### config.mk
export PLATFORM = asap7
export DESIGN_NAME = three_bit_adder
export DESIGN_NICKNAME = d
export VERILOG_FILES = /design/src/rtl/three_bit_adder.sv
export SDC_FILE = /design/constraint.sdc
export NUM_CORES = 1
export LEC_CHECK = 0
export BUFFER_PORTS_ARGS = -buffer_cell BUFx2_ASAP7_75t_R
export CORE_AREA = 1 1 5.1 5.3
export CORNER = BC
export CTS_CLUSTER_DIAMETER = 5
export DETAILED_ROUTE_END_ITERATION = 6
export DIE_AREA = 0 0 6.1 6.3
export HOLD_SLACK_MARGIN = 10.0
export PLACE_DENSITY_LB_ADDON = 0.05
export RECOVER_POWER = 25
export SYNTH_ARGS = -nofsm -noshare
export SYNTH_HDL_FRONTEND = slang
export SYNTH_SLANG_ARGS = --single-unit
### constraint.sdc
# times in ps, capacitances in fF
create_clock -name clk -period 184 [get_ports clk]
set_clock_uncertainty 20 [all_clocks]
set_input_delay 36.8 -clock clk [delete_from_list [all_inputs] [get_ports clk]]
set_output_delay 36.8 -clock clk [all_outputs]
set_load 0.5 [all_outputs]
### src/rtl/three_bit_adder.sv
// Registered 3-bit ripple-carry adder with carry-out, bit-sliced ports.

// Gate-level full-adder cell: sum and carry are purely combinational.
module three_bit_adder_fa (
  input  logic a,
  input  logic b,
  input  logic ci,
  output logic s_c,
  output logic co_c
);

  logic p;

  // Propagate term is shared by sum and carry.
  assign p    = a ^ b;
  assign s_c  = p ^ ci;
  assign co_c = (a & b) | (ci & p);

endmodule

module three_bit_adder (
  input  logic clk,
  input  logic rst_n,
  input  logic a0,
  input  logic a1,
  input  logic a2,
  input  logic b0,
  input  logic b1,
  input  logic b2,
  output logic sum0,
  output logic sum1,
  output logic sum2,
  output logic cout
);

  localparam int unsigned W = 3;

  logic [W-1:0] a_v;
  logic [W-1:0] b_v;
  logic [W-1:0] s_v;
  logic [W:0]   c_v;
  logic [W:0]   res_d;
  logic [W:0]   res_q;

  // Gather scalar operand bits into vectors, LSB at index 0.
  assign a_v    = {a2, a1, a0};
  assign b_v    = {b2, b1, b0};
  assign c_v[0] = 1'b0;

  // Ripple-carry chain of full-adder cells.
  for (genvar i = 0; i < W; i++) begin : g_fa
    three_bit_adder_fa u_fa (
      .a    (a_v[i]),
      .b    (b_v[i]),
      .ci   (c_v[i]),
      .s_c  (s_v[i]),
      .co_c (c_v[i+1])
    );
  end

  // Next result: carry-out of the last cell above the sum bits.
  always_comb begin
    res_d = '0;
    res_d = {c_v[W], s_v};
  end

  // Output register; reset clears immediately and discards any in-flight result.
  always_ff @(posedge clk or negedge rst_n) begin
    if (!rst_n) begin
      res_q <= '0;
    end else begin
      res_q <= res_d;
    end
  end

  assign sum0 = res_q[0];
  assign sum1 = res_q[1];
  assign sum2 = res_q[2];
  assign cout = res_q[3];

endmodule

==> qor.csv, run 1 <==
stage,metric,value,unit
power_and_ir_drop,power-per-cell-area,18000,mW/mm^2
timing,slew_viol_final,0,
timing,setup_viol,0,
yosys,synth-seq-cells,4,
place,placed_area,4.39,um^2
floorplan,coreArea,16.4,um^2
final_layout,fin_cells,69,
final_layout,regMostFlops,res_q,
clocking,ctsRootBufferMaster,BUFx2,
drt,drt_iter0_drc,8,
global_routing,grt_overflow,0,
timing,hold_viol,0,
timing,rsz0062_at_grt,false,
worst_setup_path,critical_path.max_stage_delay,31,ps
final_layout,utilization,0.303,
clocking,worst_setup_hold_path_clk_slew,7,ps
hold_path,hold_path.class,input port to flop,
final_layout,largest_reg_flops,4,
power_and_ir_drop,power_leakage,1.98,nW
timing,clock.fmax,6520,MHz
worst_setup_path,crit_type,input port to flop,
place,globalplace.congestion,0.465,
yosys,synth.distinct_cells,6,
status,outcome,"complete, no violations",
floorplan,rows,15,
worst_setup_path,worst-path-buf-inv,4,
floorplan,die-area,38.4,um^2
clocking,htreeDepth,1,
place,dp_hpwl,38.5,um
drt,postRouteAntennaNets,0,
drt,drc,0,
floorplan,die_w,6.10,um
worst_setup_path,cp_cell_sequence,BUFx2 -> BUFx2 -> AND2x2 -> FAx1 -> INVx1 -> FAx1 -> INVx1,
global_routing,grt.total_usage,0.0173,
drt,via_count,180,
timing,setup_slack,30.7,ps
clocking,cts.path.max_buffers,2,
final_layout,final_area,4.97,um^2
worst_setup_path,slowest_stage,FAx1,
yosys,synth_top_area_cell,DFFASRHQNx1,
global_routing,grt_pass1_vias,206,
global_routing,grt_first_pass_wirelength,70,um
worst_setup_path,cp_max_fo,2,
worst_setup_path,path_delay_family,buffers and inverters,
yosys,yosysTopAreaCellShare,0.588,
final_layout,top_regs,res_q x4,
worst_setup_path,end_kind,flop,
worst_setup_path,cp.required,174,ps
timing,relSlewSlack,0.915,
timing,period_share,0.833,
worst_setup_path,cp-start-kind,input port,
yosys,synth_area_leaders,"DFFASRHQNx1, FAx1, INVx1",
clocking,cts.sinks,4,
final_layout,fin_nets,51,
worst_setup_path,worstPathArrival,144,ps
clocking,cts_tree,done,
floorplan,die_h,6.30,um
drt,post_drt_wl_per_cell,0.551,um
timing,whs,11.9,ps
floorplan,start_util,0.157,
job,cap_violations,0,
global_routing,grt_max_degree,5,
clocking,numCtsBuffers,3,
final_layout,num_antenna_cells,0,
yosys,ys_warn_count,1,
final_layout,layout-drive-gt1-share,0.513,
drt,drt_pre_antenna_iters,2,
timing,worst_slew_pin_slew,27.1,ps
place,pre_cts_ws,14.9,ps
yosys,syn_avg_cell_area,0.152,um^2
timing,finalCriticalPeriod,153,ps
place,io_buffers,11,
place,dp.cells,61,
power_and_ir_drop,ir_drop,2.02,mV
floorplan,io_pins,12,
power_and_ir_drop,total_power,89.7,uW
yosys,ys_seq_area_frac,0.588,
drt,viasPerCell,2.61,
timing,final.setup.tns,0,ps
yosys,postSynthCellCount,17,
final_layout,area_growth,92.6,%
yosys,syn_area,2.58,um^2
drt,wl,38,um
[metal layers]
layer | GRT usage | wire, um | vias up
M4 | 0.0229 | 10 | 5
M7 | 0 | 0 | -
M1 | - | - | 77
M3 | 0.0195 | 13 | 14
M6 | 0 | 0 | 0
M2 | 0.0185 | 9 | 84
M5 | 0.0305 | 5 | 0
[cell usage after synthesis]
master and count:
XOR2x1 1, INVx1 8, AND2x2 1, FAx1 2, TIEHIx1 1, DFFASRHQNx1 4
[what timing repair did]
action                                 in CTS  in global routing
hold buffers                                5                  0
endpoints found under the hold margin       5                  0
setup buffers                               0                  0
resized for setup                           0                  0
[path summary, 6_finish.rpt]
kind	start	to	slack, ps	cells past startpoint
setup / recovery	b0	res_q[2]	31	7
hold / removal	a1	res_q[1]	12	3
max in group asynchronous	rst_n	res_q[0]	113	4
min in group asynchronous	rst_n	res_q[3]	20	4
[final cells by class]
class | instances | area (um^2)
Sequential cell | 4 | 1.52
Inverter | 8 | 0.350
Clock buffer | 3 | 0.219
Fill cell | 105 | 11.4
Tap cell | 30 | 0.875
Tie cell | 4 | 0.175
Timing Repair Buffer | 16 | 1.17
Multi-Input combinational cell | 4 | 0.671
[layout by cell type, fill, tap and decap left out, drive strengths merged]
| cell | count |
|---|---|
| TIEHI | 4 |
| AND2 | 1 |
| DFFASRHQN | 4 |
| FA | 2 |
| BUF | 19 |
| INV | 8 |
| XOR2 | 1 |
[worst min-delay path: cells and delay by family]
family / cells / cell delay (ps)
adder cells (fa/ha/maj): 1 / 12
buffers and inverters: 2 / 18
[where the power goes]
group	total, mW	internal (mW)	switching, mW
sequential	0.0343	0.0331	0.00122
combinational	0.0219	0.0126	0.00924
clock	0.0335	0.0214	0.0121
[kinds of logic after synthesis]
family,synth area share
other,0.0169
buffers and inverters,0.136
DFF,0.588
xor gates and xnor gates,0.0678
adders and majority gates,0.158
and+or+nand+nor,0.0339
(Power assumes the default switching activity.)
==> run 2: changes to the inputs <==
Clock period 184 ps to 143 ps, I/O delays scaled along.
==> run 2 against run 1 <==
Compared with the run above:
- clock power up 28%
- combinational power up 52%
- sequential share of layout area down 2.6 points
- first-iteration DRC count down 100%
- sequential power up 29%
- power up 34%
- core utilization up 2.8 points
- via count up 14%
- highest routed layer unchanged
==> qor.csv, run 2 (synthesis gave the netlist of run 1 again) <==
stage,metric,value,unit,change
floorplan,die-area,38.4,um^2,unchanged
clocking,cts.sinks,4,,unchanged
floorplan,rows,15,,unchanged
timing,rsz0062_at_grt,false,,unchanged
timing,slew_viol_final,0,,unchanged
power_and_ir_drop,power_leakage,2.28,nW,was 1.98 nW
global_routing,grt_pass1_vias,227,,was 206
final_layout,top_regs,res_q x4,,unchanged
clocking,ctsRootBufferMaster,BUFx2,,unchanged
timing,period_share,0.912,,
final_layout,mostFrequentLayoutCell,BUFx2,,unchanged
place,placed_area,4.56,um^2,was 4.39 um^2
final_layout,fin_nets,57,,was 51
final_layout,largest_reg_flops,4,,unchanged
global_routing,grt_first_pass_wirelength,76,um,was 70 um
timing,final.setup.tns,0,ps,unchanged
drt,drt_pre_antenna_iters,1,,was 2
worst_setup_path,cp.required,133,ps,was 174 ps
timing,clock.fmax,7670,MHz,
floorplan,io_pins,12,,unchanged
global_routing,grt_max_degree,5,,unchanged
floorplan,start_util,0.157,,unchanged
power_and_ir_drop,power-per-cell-area,22100,mW/mm^2,was 18000 mW/mm^2
hold_path,hold_path.class,input port to async pin,,was input port to flop
global_routing,grt_overflow,0,,unchanged
final_layout,num_antenna_cells,0,,unchanged
timing,setup_viol,0,,unchanged
timing,relSlewSlack,0.920,,was 0.915
clocking,htreeDepth,1,,unchanged
clocking,worst_setup_hold_path_clk_slew,7,ps,about the same
global_routing,grt.total_usage,0.0181,,was 0.0173
worst_setup_path,cp-start-kind,input port,,unchanged
drt,wl,39,um,was 38 um
place,globalplace.congestion,0.471,,was 0.465
drt,drc,0,,unchanged
final_layout,regMostFlops,res_q,,unchanged
floorplan,coreArea,16.4,um^2,unchanged
final_layout,final_cell_mix,"BUFx2, INVx1, DFFASRHQNx1, TIEHIx1",,"was BUFx2, INVx1, DFFASRHQNx1, TIEHIx1, FAx1"
power_and_ir_drop,ir_drop,3.33,mV,was 2.02 mV
place,pre_cts_ws,-14.0,ps,was 14.9 ps
final_layout,area_growth,111,%,was 92.6%
place,dp_hpwl,38,um,was 38.5 um
clocking,numCtsBuffers,3,,unchanged
final_layout,final_area,5.44,um^2,was 4.97 um^2
power_and_ir_drop,total_power,120,uW,was 89.7 uW
place,io_buffers,11,,unchanged
timing,setup_slack,12.6,ps,was 30.7 ps
timing,hold_viol,0,,unchanged
drt,postRouteAntennaNets,0,,unchanged
worst_setup_path,worstPathArrival,121,ps,was 144 ps
drt,drt_iter0_drc,0,,was 8
final_layout,utilization,0.332,,was 0.303
floorplan,die_h,6.30,um,unchanged
floorplan,die_w,6.10,um,unchanged
clocking,post-cts-setup-buffers,0,,unchanged
drt,via_count,206,,was 180
final_layout,fillers,100,,was 105
timing,finalCriticalPeriod,130,ps,
job,cap_violations,0,,unchanged
worst_setup_path,cp_max_fo,2,,unchanged
clocking,cts.path.max_buffers,2,,unchanged
timing,worst_slew_pin_slew,25.6,ps,was 27.1 ps
worst_setup_path,crit_type,input port to flop,,unchanged
clocking,cts_tree,done,,unchanged
drt,post_drt_wl_per_cell,0.520,um,was 0.551 um
status,outcome,"complete, no violations",,unchanged
worst_setup_path,end_kind,flop,,unchanged
drt,viasPerCell,2.75,,was 2.61
final_layout,layout-drive-gt1-share,0.578,,was 0.513
-- run 2: through the flow --
stage / hold slack, ps / std cells
after floorplan: -8.30 / 20
after global placement: 6.07 / 63
after detailed placement: 6.28 / 63
after CTS: 11.7 / 75
after global routing: 11.6 / 75
final: 11.9 / 75
-- run 2: routing by layer --
metal,track usage,wire length [um]
M2,0.0166,7
M3,0.0244,15
M4,0.0252,11
M5,0.0283,5
M6,0,0
M7,0,0
-- run 2: worst max-delay path, cell delays in order --
cell and delay (ps):
BUFx2 12, AND2x2 16, FAx1 15, INVx1 12
FAx1 29, INVx1 9
-- run 2: how the worst max path moves through the flow --
| stage | end | depth (start not counted) | slack (ps) | start |
|---|---|---|---|---|
| 2_1_floorplan | res_q[2] | 5 | 4 | a0 |
| 4_1_cts | res_q[2] | 6 | 12 | a0 |
| 3_5_place_dp | res_q[2] | 6 | -14 | a0 |
| 5_1_grt | res_q[2] | 6 | 6 | a0 |
| 6_report | res_q[2] | 6 | 13 | a0 |
| 3_3_place_gp | res_q[2] | 6 | -13 | a0 |
-- run 2: cell type report --
cell class	count	area, um^2	area share
repair buffers	22	1.63	0.300
flip-flops and latches	4	1.52	0.279
well taps	30	0.875	0.161
multi-input cells	4	0.671	0.123
inverters	8	0.350	0.0643
clock buffers	3	0.219	0.0402
tie cells	4	0.175	0.0322
-- run 2: what timing repair did --
| action | CTS | global route |
|---|---|---|
| endpoints found under the hold margin | 8 | 0 |
| gates resized for setup | 0 | 0 |
| hold buffers | 9 | 0 |
-- run 2: power by group --
part	leakage (nW)	internal [mW]	switching [mW]	total, mW
clock	0.130	0.0275	0.0155	0.0430
sequential	0.475	0.0426	0.00150	0.0441
combinational	1.68	0.0203	0.0130	0.0332
total	2.28	0.0904	0.0300	0.120
==> run 3: changes to the inputs <==
==> constraint.sdc (replaced) <==
# times in ps, capacitances in fF
create_clock -name clk -period 143 [get_ports clk]
set_clock_uncertainty 20 [all_clocks]
set_input_delay 0 -clock clk [delete_from_list [all_inputs] [get_ports clk]]
set_output_delay 0 -clock clk [all_outputs]
set_load 0.5 [all_outputs]
==> run 3 against run 2 <==
Compared with the run above:
- setup slack got worse by 7.4 ps
- flip-flop and latch count is the same
- hold slack worse by 1.5 ps
- sequential share of layout area decreased by 4.0 points
- first-iteration DRC count increased by 8
- via count up 21%
- die area did not move
- fmax is 5.4% lower
- sequential power about the same
- power rose by 10%
- highest routed layer unchanged
==> qor.csv, run 3 (synthesis gave the netlist of run 1 again) <==
stage,metric,value,unit,change
status,outcome,"complete, no violations",,unchanged
power_and_ir_drop,p_int,100,uW,was 90.4 uW
timing,finalCriticalPeriod,138,ps,was 130 ps
drt,drt_iter0_drc,8,,was 0
global_routing,grt_first_pass_wirelength,86,um,was 76 um
worst_setup_path,crit_type,input port to flop,,unchanged
power_and_ir_drop,pwr-share-seq,0.332,,was 0.366
timing,worst_slew_pin_slew,25.2,ps,was 25.6 ps
floorplan,start_util,0.157,,unchanged
job,cap_violations,0,,unchanged
global_routing,grt_pass1_vias,268,,was 227
final_layout,final_cell_mix,"BUFx2, INVx1, DFFASRHQNx1, TIEHIx1, FAx1",,"was BUFx2, INVx1, DFFASRHQNx1, TIEHIx1"
drt,post_drt_wl_per_cell,0.477,um,was 0.520 um
floorplan,coreArea,16.4,um^2,unchanged
global_routing,use_m2,0.0207,,was 0.0166
final_layout,utilization,0.388,,was 0.332
timing,setup_viol,0,,unchanged
clocking,cts.sinks,4,,unchanged
global_routing,busiest_layer,M5,,unchanged
clocking,numCtsBuffers,3,,unchanged
worst_setup_path,crit_top_cell,BUFx2,,
clocking,cts_tree,done,,unchanged
final_layout,largest_reg_flops,4,,unchanged
floorplan,io_pins,12,,unchanged
global_routing,gr-usage-m4,0.0218,,was 0.0252
timing,final.setup.tns,0,ps,unchanged
hold_path,hold_path.class,input port to flop,,was input port to async pin
worst_setup_path,critical_path.max_stage_delay,29,ps,about the same
place,globalplace.congestion,0.470,,was 0.471
power_and_ir_drop,clockPowerShare,0.323,,was 0.358
timing,relSlewSlack,0.921,,was 0.920
floorplan,die_h,6.30,um,unchanged
power_and_ir_drop,ir_drop,3.56,mV,was 3.33 mV
timing,clock.fmax,7260,MHz,was 7670 MHz
global_routing,grt.total_usage,0.0200,,was 0.0181
worst_setup_path,end_kind,flop,,unchanged
timing,whs,10.5,ps,was 11.9 ps
drt,drt_pre_antenna_iters,2,,was 1
drt,via_count,249,,was 206
power_and_ir_drop,power-per-cell-area,20900,mW/mm^2,was 22100 mW/mm^2
worst_setup_path,slowest_stage,FAx1,,unchanged
final_layout,mostFrequentLayoutCell,BUFx2,,unchanged
place,io_buffers,11,,unchanged
floorplan,die-area,38.4,um^2,unchanged
drt,postRouteAntennaNets,0,,unchanged
global_routing,grt_max_degree,5,,unchanged
power_and_ir_drop,power_frac_comb,0.345,,was 0.276
clocking,htreeDepth,1,,unchanged
drt,viasPerCell,2.83,,was 2.75
global_routing,grt_overflow,0,,unchanged
timing,slew_viol_final,0,,unchanged
final_layout,top_regs,res_q x4,,unchanged
place,dp_hpwl,37.4,um,was 38 um
worst_setup_path,cp_max_fo,2,,unchanged
worst_setup_path,cp.required,134,ps,was 133 ps
timing,period_share,0.963,,was 0.912
worst_setup_path,worstPathArrival,128,ps,was 121 ps
final_layout,regMostFlops,res_q,,unchanged
final_layout,layout-drive-gt1-share,0.672,,was 0.578
floorplan,die_w,6.10,um,unchanged
clocking,ctsRootBufferMaster,BUFx2,,unchanged
drt,wl,42,um,was 39 um
final_layout,area_growth,146,%,was 111%
timing,hold_viol,0,,unchanged
power_and_ir_drop,switching_share,0.246,,was 0.249
drt,drc,0,,unchanged
worst_setup_path,cp_cell_sequence,BUFx2 -> BUFx2 -> AND2x2 -> FAx1 -> INVx1 -> FAx1 -> BUFx2 -> INVx1 -> BUFx2,,was BUFx2 -> AND2x2 -> FAx1 -> INVx1 -> FAx1 -> INVx1
final_layout,fin_nets,70,,was 57
floorplan,rows,15,,unchanged
global_routing,use_m3,0.0301,,was 0.0244
power_and_ir_drop,power_leakage,2.81,nW,was 2.28 nW
clocking,worst_setup_hold_path_clk_slew,7,ps,about the same
clocking,cts.path.max_buffers,2,,unchanged
timing,rsz0062_at_grt,false,,unchanged
final_layout,num_antenna_cells,0,,unchanged
worst_setup_path,cp-start-kind,input port,,unchanged
power_and_ir_drop,p_switching,32.7,uW,was 30.0 uW
[run 3: per-layer routing]
metal,vias up,wire length [um]
M1,114,-
M2,116,10
M3,14,17
M4,5,9
M5,0,5
M6,0,0
M7,-,0
[run 3: final cells by class]
class                           count  area (um^2)
Tap cell                           30        0.875
Multi-Input combinational cell      4        0.671
Fill cell                         112         10.0
Clock buffer                        3        0.219
Timing Repair Buffer               35         2.55
Tie cell                            4        0.175
Inverter                            8        0.350
Sequential cell                     4         1.52
[run 3: repair_timing]
action | in CTS | in global routing
hold buffers | 24 | 0
gates resized for setup | 0 | 0
endpoints found under the setup margin | 0 | 0
setup buffers | 0 | 0
hold endpoints to repair | 8 | 0
[run 3: critical path, delay by kind of cell]
kind | cells | cell delay (ps)
buffers and inverters | 6 | 69
adder cells (fa/ha/maj) | 2 | 44
AND/OR/NAND/NOR | 1 | 15
[run 3: worst paths after layout]
kind | startpoint | to | slack, ps | cells after the start
hold / removal | b1 | res_q[1] | 10 | 6
setup / recovery | b0 | res_q[2] | 5 | 9
max in group asynchronous | rst_n | res_q[0] | 74 | 7
min in group asynchronous | rst_n | res_q[3] | 17 | 7
[run 3: power groups by stage]
stage	Sequential, mW	Combinational (mW)	Clock (mW)
global route	0.0442	0.0485	0.0470
detailed placement	0.0446	0.0252	0
finish	0.0441	0.0458	0.0429
CTS	0.0441	0.0462	0.0436
global placement	0.0445	0.0251	0
floorplan	0.0445	0.0113	0
[run 3: stage by stage]
| stage | power, mW | std cells | instance area (um^2) | worst slack [ps] |
|---|---|---|---|---|
| floorplan | 0.0558 | 20 | 2.71 | 32.6 |
| global placement | 0.0696 | 61 | 4.39 | 13.1 |
| detailed placement | 0.0698 | 61 | 4.39 | 11.0 |
| CTS | 0.134 | 88 | 6.36 | 6.24 |
| global route | 0.140 | 88 | 6.36 | 1.04 |
| finish | 0.133 | 88 | 6.36 | 5.24 |
